--- src/rtl/minx16_pkg.sv ---
// Shared flag-frame definitions for the minx16 core: frame width, bit positions and op decode.
package minx16_pkg;

  localparam int unsigned FLAG_W = 4;

  localparam int unsigned FLAG_C = 3;
  localparam int unsigned FLAG_N = 2;
  localparam int unsigned FLAG_Z = 1;
  localparam int unsigned FLAG_V = 0;

  typedef logic [FLAG_W-1:0] frame_t;

  typedef enum logic [1:0] {
    OpNone,
    OpPush,
    OpPop,
    OpSwap
  } stack_op_e;

  function automatic frame_t pack_frame(input logic c, input logic n, input logic z,
                                        input logic v);
    frame_t f;
    f         = '0;
    f[FLAG_C] = c;
    f[FLAG_N] = n;
    f[FLAG_Z] = z;
    f[FLAG_V] = v;
    return f;
  endfunction

endpackage

--- src/rtl/flag_stack_mem.sv ---
// Flag-frame register file: one synchronous write port, one combinational read port, no reset.
module flag_stack_mem
  import minx16_pkg::*;
#(
  parameter int unsigned Depth = 8,
  parameter int unsigned Width = FLAG_W
) (
  input  logic                     clk_i,
  input  logic                     we_i,
  input  logic [$clog2(Depth)-1:0] waddr_i,
  input  logic [Width-1:0]         wdata_i,
  input  logic [$clog2(Depth)-1:0] raddr_i,
  output logic [Width-1:0]         rdata_o
);

  logic [Width-1:0] mem_q [Depth];

  always_ff @(posedge clk_i) begin
    if (we_i) begin
      mem_q[waddr_i] <= wdata_i;
    end
  end

  assign rdata_o = mem_q[raddr_i];

endmodule

--- src/rtl/flag_stack.sv ---
// Interrupt flag stack: saves {C,N,Z,V} frames on push and restores them on pop with a
// one-cycle registered restore strobe, plus sticky overflow/underflow indicators.
module flag_stack
  import minx16_pkg::*;
#(
  parameter int unsigned DEPTH = 8
) (
  input  logic                     clk,
  input  logic                     rst,
  input  logic                     push,
  input  logic                     pop,
  input  logic                     Cs,
  input  logic                     Ns,
  input  logic                     Zs,
  input  logic                     Vs,
  output logic                     Cbk,
  output logic                     Nbk,
  output logic                     Zbk,
  output logic                     Vbk,
  output logic                     flagRest,
  output logic [$clog2(DEPTH):0]   count,
  output logic                     full,
  output logic                     empty,
  output logic                     ovf_err,
  output logic                     unf_err,
  input  logic                     clr_err
);

  localparam int unsigned AW = $clog2(DEPTH);
  localparam int unsigned CW = AW + 1;

  logic [CW-1:0] count_q, count_d;
  frame_t        bk_q, bk_d;
  logic          rest_q, rest_d;
  logic          ovf_q, ovf_d;
  logic          unf_q, unf_d;

  logic          mem_we;
  logic [AW-1:0] waddr, raddr;
  frame_t        rdata, live;
  stack_op_e     op;

  assign live  = pack_frame(Cs, Ns, Zs, Vs);
  assign full  = (count_q == CW'(DEPTH));
  assign empty = (count_q == '0);
  // Top-of-stack slot; meaningless while empty, never consumed then.
  assign raddr = AW'(count_q - CW'(1));

  always_comb begin
    unique case ({push, pop})
      2'b10:   op = OpPush;
      2'b01:   op = OpPop;
      2'b11:   op = OpSwap;
      default: op = OpNone;
    endcase
  end

  always_comb begin
    count_d = count_q;
    bk_d    = bk_q;
    rest_d  = 1'b0;
    ovf_d   = ovf_q & ~clr_err;
    unf_d   = unf_q & ~clr_err;
    mem_we  = 1'b0;
    waddr   = AW'(count_q);
    unique case (op)
      OpPush: begin
        if (!full) begin
          mem_we  = 1'b1;
          count_d = count_q + CW'(1);
        end else begin
          ovf_d = 1'b1;
        end
      end
      OpPop: begin
        if (!empty) begin
          count_d = count_q - CW'(1);
          rest_d  = 1'b1;
          bk_d    = rdata;
        end else begin
          unf_d = 1'b1;
        end
      end
      OpSwap: begin
        if (!empty) begin
          // Restore the old top and replace it in place; depth is unchanged.
          mem_we = 1'b1;
          waddr  = raddr;
          rest_d = 1'b1;
          bk_d   = rdata;
        end else begin
          mem_we  = 1'b1;
          waddr   = '0;
          count_d = CW'(1);
          unf_d   = 1'b1;
        end
      end
      default: ;
    endcase
  end

  always_ff @(posedge clk) begin
    if (rst) begin
      count_q <= '0;
      bk_q    <= '0;
      rest_q  <= 1'b0;
      ovf_q   <= 1'b0;
      unf_q   <= 1'b0;
    end else begin
      count_q <= count_d;
      bk_q    <= bk_d;
      rest_q  <= rest_d;
      ovf_q   <= ovf_d;
      unf_q   <= unf_d;
    end
  end

  flag_stack_mem #(
    .Depth (DEPTH),
    .Width (FLAG_W)
  ) u_mem (
    .clk_i   (clk),
    .we_i    (mem_we & ~rst),
    .waddr_i (waddr),
    .wdata_i (live),
    .raddr_i (raddr),
    .rdata_o (rdata)
  );

  assign Cbk      = bk_q[FLAG_C];
  assign Nbk      = bk_q[FLAG_N];
  assign Zbk      = bk_q[FLAG_Z];
  assign Vbk      = bk_q[FLAG_V];
  assign flagRest = rest_q;
  assign count    = count_q;
  assign ovf_err  = ovf_q;
  assign unf_err  = unf_q;

endmodule

--- config.mk ---
export PLATFORM = asap7
export DESIGN_NAME = flag_stack
export DESIGN_NICKNAME = d
export VERILOG_FILES = /design/src/rtl/minx16_pkg.sv /design/src/rtl/flag_stack_mem.sv /design/src/rtl/flag_stack.sv
export SDC_FILE = /design/constraint.sdc
export NUM_CORES = 1
export LEC_CHECK = 0
export ABC_AREA = 1
export BUFFER_PORTS_ARGS = -buffer_cell BUFx2_ASAP7_75t_R
export CAP_MARGIN = 20
export CORE_MARGIN = 3
export CORE_UTILIZATION = 50
export CORNER = BC
export CTS_CLUSTER_SIZE = 20
export DETAILED_ROUTE_END_ITERATION = 12
export PLACE_DENSITY = 0.7
export SYNTH_ARGS = -nofsm -noshare
export SYNTH_HDL_FRONTEND = slang
export SYNTH_SLANG_ARGS = --single-unit
--- constraint.sdc ---
# times in ps, capacitances in fF
create_clock -name clk -period 230 [get_ports clk]
set_input_delay 46 -clock clk [delete_from_list [all_inputs] [get_ports clk]]
set_output_delay 46 -clock clk [all_outputs]
set_load 5 [all_outputs]
==> out/summary.md <==
• 0 — total gr overflow
• 326 — Cells after Synth
• 80.7% — worst relative slew slack
• 0 — count of antenna diodes in the layout
• 227 um^2 — die outline area
• BUFx2_ASAP7_75t_R — buffer cell driving the clock tree root
• 30.4% — sequential element share of the synthesized area
• 47.2% — fraction of power consumed by combinational cells
• 1 — Syn. warnings
• 824 uW — internal portion of total power
• register to output port — critical setup path kind
• 2697 — total via count after detailed routing
• 30.4% — Synth top area share
• 37.0% — sequential group share of total power
• 0 — Max-Cap Viols
• 1.28 mm — first-pass GRT wire length
• 0.563 — GPL Wtd Cong
• 32 — row count
• 0 — Residual DRC
• 17 — largest net degree at the start of global routing
• 28.0 ps — WHS
• 52.9% — initial cell density of the core
• 0.126 um^2 — post-synthesis area per instance
• 10 — CP max FO
• 335 — synthesized netlist net count
• 6.00 mV — maximum vdd ir drop
• 29 ps — clock edge transition at the registers on the reported setup and hold paths
• 15.8% — clock share of power
• primary input to register — classification of the worst-slack hold path
• 96.3% — Tcrit/Tclk final
• 176 ps — worst path arrival time
• NAND2x1_ASAP7_75t_R — most frequent standard cell in the layout excluding fill and tap cells
• 2 — Max clock buf depth
• 2467 — number of global-route vias before repair
• 15.1 um — floorplan die width
• 635 um — detailed placer's ending HPWL
• done — clock tree from TritonCTS
• 77.9 um^2 — area inside the core boundary
• 369 — Nets
• 28 — number of DRC violations after detailed-routing iteration 0
• 42 ps — Skew-Pair Late Insertion Delay
• 12.7% — Layout Area Growth over Synthesis
• 41.2 um^2 — combined area of all synthesized cells
• 0 — final setup violating endpoints
• 15.1 um — Die Y-Extent
• true — unrepaired setup endpoints after global routing
• NAND2x1_ASAP7_75t_R, INVx1_ASAP7_75t_R, DFFHQNx1_ASAP7_75t_R — most frequent cells in the layout
• 22.2% — layout cell share with drive strength beyond 1
• 0 — Hold Vio Cnt, Final
• finished clean — outcome
• 30400 nW/um^2 — total power per unit cell area
• 27.8 nW — total leakage power
• 22 — top-level I/O count
• 0 — max-slew violation total from the final report
• 43 — clock sink count
• DFFHQNx1_ASAP7_75t_R, NAND3x1_ASAP7_75t_R, NAND2x1_ASAP7_75t_R — top area cells in the synthesized netlist
• 5 — number of CTS-inserted buffers
• 0 — Post-CTS Setup Bufs
• 2 — H-tree levels
• 0 — total of hold buffers inserted after clock tree synthesis
• DFFHQNx1_ASAP7_75t_R — Synth area leader
• 0 — number of routed nets with antenna violations
• 61.8 ps — measured slew at the worst slew-check pin
• 1.41 mW — total power
• 184 ps — CP required
• 41.6% — switching fraction of total power
• 797 um — total length of routed wires
• 1.88 um — wire per inst
• 24 — unique cell type count in the Yosys netlist
• 2 — number of detailed-route iterations in the first pass
• 588 uW — switching component of the power
• register — type of origin of the critical path
• output port — Worst setup EP type
• 4.00 ps — final setup skew
• 4.31% — total routing usage reported by global routing
• 21 — Buffers on Ports
• 43 — number of synthesized register bits
• 222 ps — post-layout minimum cycle time
• 6.35 — average vias per placed instance
• 4510 MHz — Max Clk Rate
-- final timing paths --
check                         startpoint                           to  slack, ps  depth (start not counted)
max                count[0]$_SDFFE_PP0P_                        empty          8                          4
min                                  rst        count[0]$_SDFFE_PP0P_         28                          4
max reg2reg        count[0]$_SDFFE_PP0P_  u_mem.mem_q[3][0]$_DFFE_PP_          9                          7
min reg2reg  u_mem.mem_q[5][2]$_DFFE_PP_  u_mem.mem_q[5][2]$_DFFE_PP_         43                          3
-- critical path, cell delays in order, from the launching register on --
cell and delay, ps:
DFFHQNx1_ASAP7_75t_R 56, BUFx3_ASAP7_75t_R 30, NAND3x1_ASAP7_75t_R 18, NOR2x1_ASAP7_75t_R 10
BUFx2_ASAP7_75t_R 21
-- power groups by stage --
stage                     Combinational, mW  Clock (mW)  Sequential [mW]
after floorplan                       0.577           0            0.526
after global placement                0.664           0            0.535
after global routing                  0.700       0.232            0.528
final                                 0.667       0.222            0.523
after detailed placement              0.668           0            0.536
after CTS                             0.671       0.223            0.523
-- layout make-up --
cell class              instances  area, um^2
clock buffers                   8        1.11
flip-flops and latches         43        12.5
multi-input cells             212        24.7
inverters                      56        2.54
fillers                       453        31.5
repair buffers                 42        3.66
well taps                      64        1.87
-- cells by family (layout without fill, tap and decap cells) --
| kind of cell | count (synthesis) | in the layout | synth area share (%) |
|---|---|---|---|
| xor gates and xnor gates | 2 | 2 | 0.778 |
| DFF | 43 | 43 | 30.4 |
| buffers and inverters | 71 | 106 | 9.58 |
| AOI/OAI and AO/OA | 86 | 86 | 25.0 |
| and+or+nand+nor | 124 | 124 | 34.3 |
-- per-layer routing --
layer | wire length, um | vias to the layer above | GRT usage (%)
M1 | - | 1114 | -
M2 | 350 | 1483 | 10.2
M3 | 385 | 87 | 8.42
M4 | 45 | 13 | 1.16
M5 | 16 | 0 | 0.981
M6 | 0 | 0 | 0
M7 | 0 | - | 0
-- state kept, by name (all words and copies together), names as in the netlist --
register,count
u_mem.mem_q,32
flagRest,1
count,4
unf_err,1
ovf_err,1
bk_q,4
-- Yosys cell counts --
master	n
NAND2x1_ASAP7_75t_R	54
INVx1_ASAP7_75t_R	53
DFFHQNx1_ASAP7_75t_R	43
OAI21x1_ASAP7_75t_R	39
NAND3x1_ASAP7_75t_R	33
AOI21x1_ASAP7_75t_R	18
NOR2x1_ASAP7_75t_R	16
AOI22x1_ASAP7_75t_R	9
NOR2x2_ASAP7_75t_R	9
BUFx2_ASAP7_75t_R	8
AO21x1_ASAP7_75t_R	7
NAND2x2_ASAP7_75t_R	6
AND2x2_ASAP7_75t_R	5
BUFx6f_ASAP7_75t_R	4
AO22x1_ASAP7_75t_R	3
BUFx3_ASAP7_75t_R	3
OA21x2_ASAP7_75t_R	3
OAI22x1_ASAP7_75t_R	3
AO32x1_ASAP7_75t_R	2
AOI211x1_ASAP7_75t_R	2
INVx2_ASAP7_75t_R	2
XOR2x2_ASAP7_75t_R	2
INVx4_ASAP7_75t_R	1
OR2x2_ASAP7_75t_R	1
-- through the flow --
stage               util, %  setup TNS, ps  area [um^2]  setup slack [ps]  instances
floorplan                 -              0         41.2              2.15        326
global placement       58.2              0         45.3              10.4        417
detailed placement     58.2              0         45.3              6.94        417
CTS                    59.6              0         46.5              7.36        425
global route           59.6        -0.0566         46.5           -0.0566        425
finish                 59.6              0         46.5              8.41        425
-- what timing repair did --
| item | CTS | global route |
|---|---|---|
| pin swaps | 0 | 1 |
| resized for setup | 1 | 0 |
| endpoints found under the hold margin | 0 | 0 |
| endpoints found under the setup margin | 1 | 1 |
Note: power is estimated with default switching activity, not from simulation.
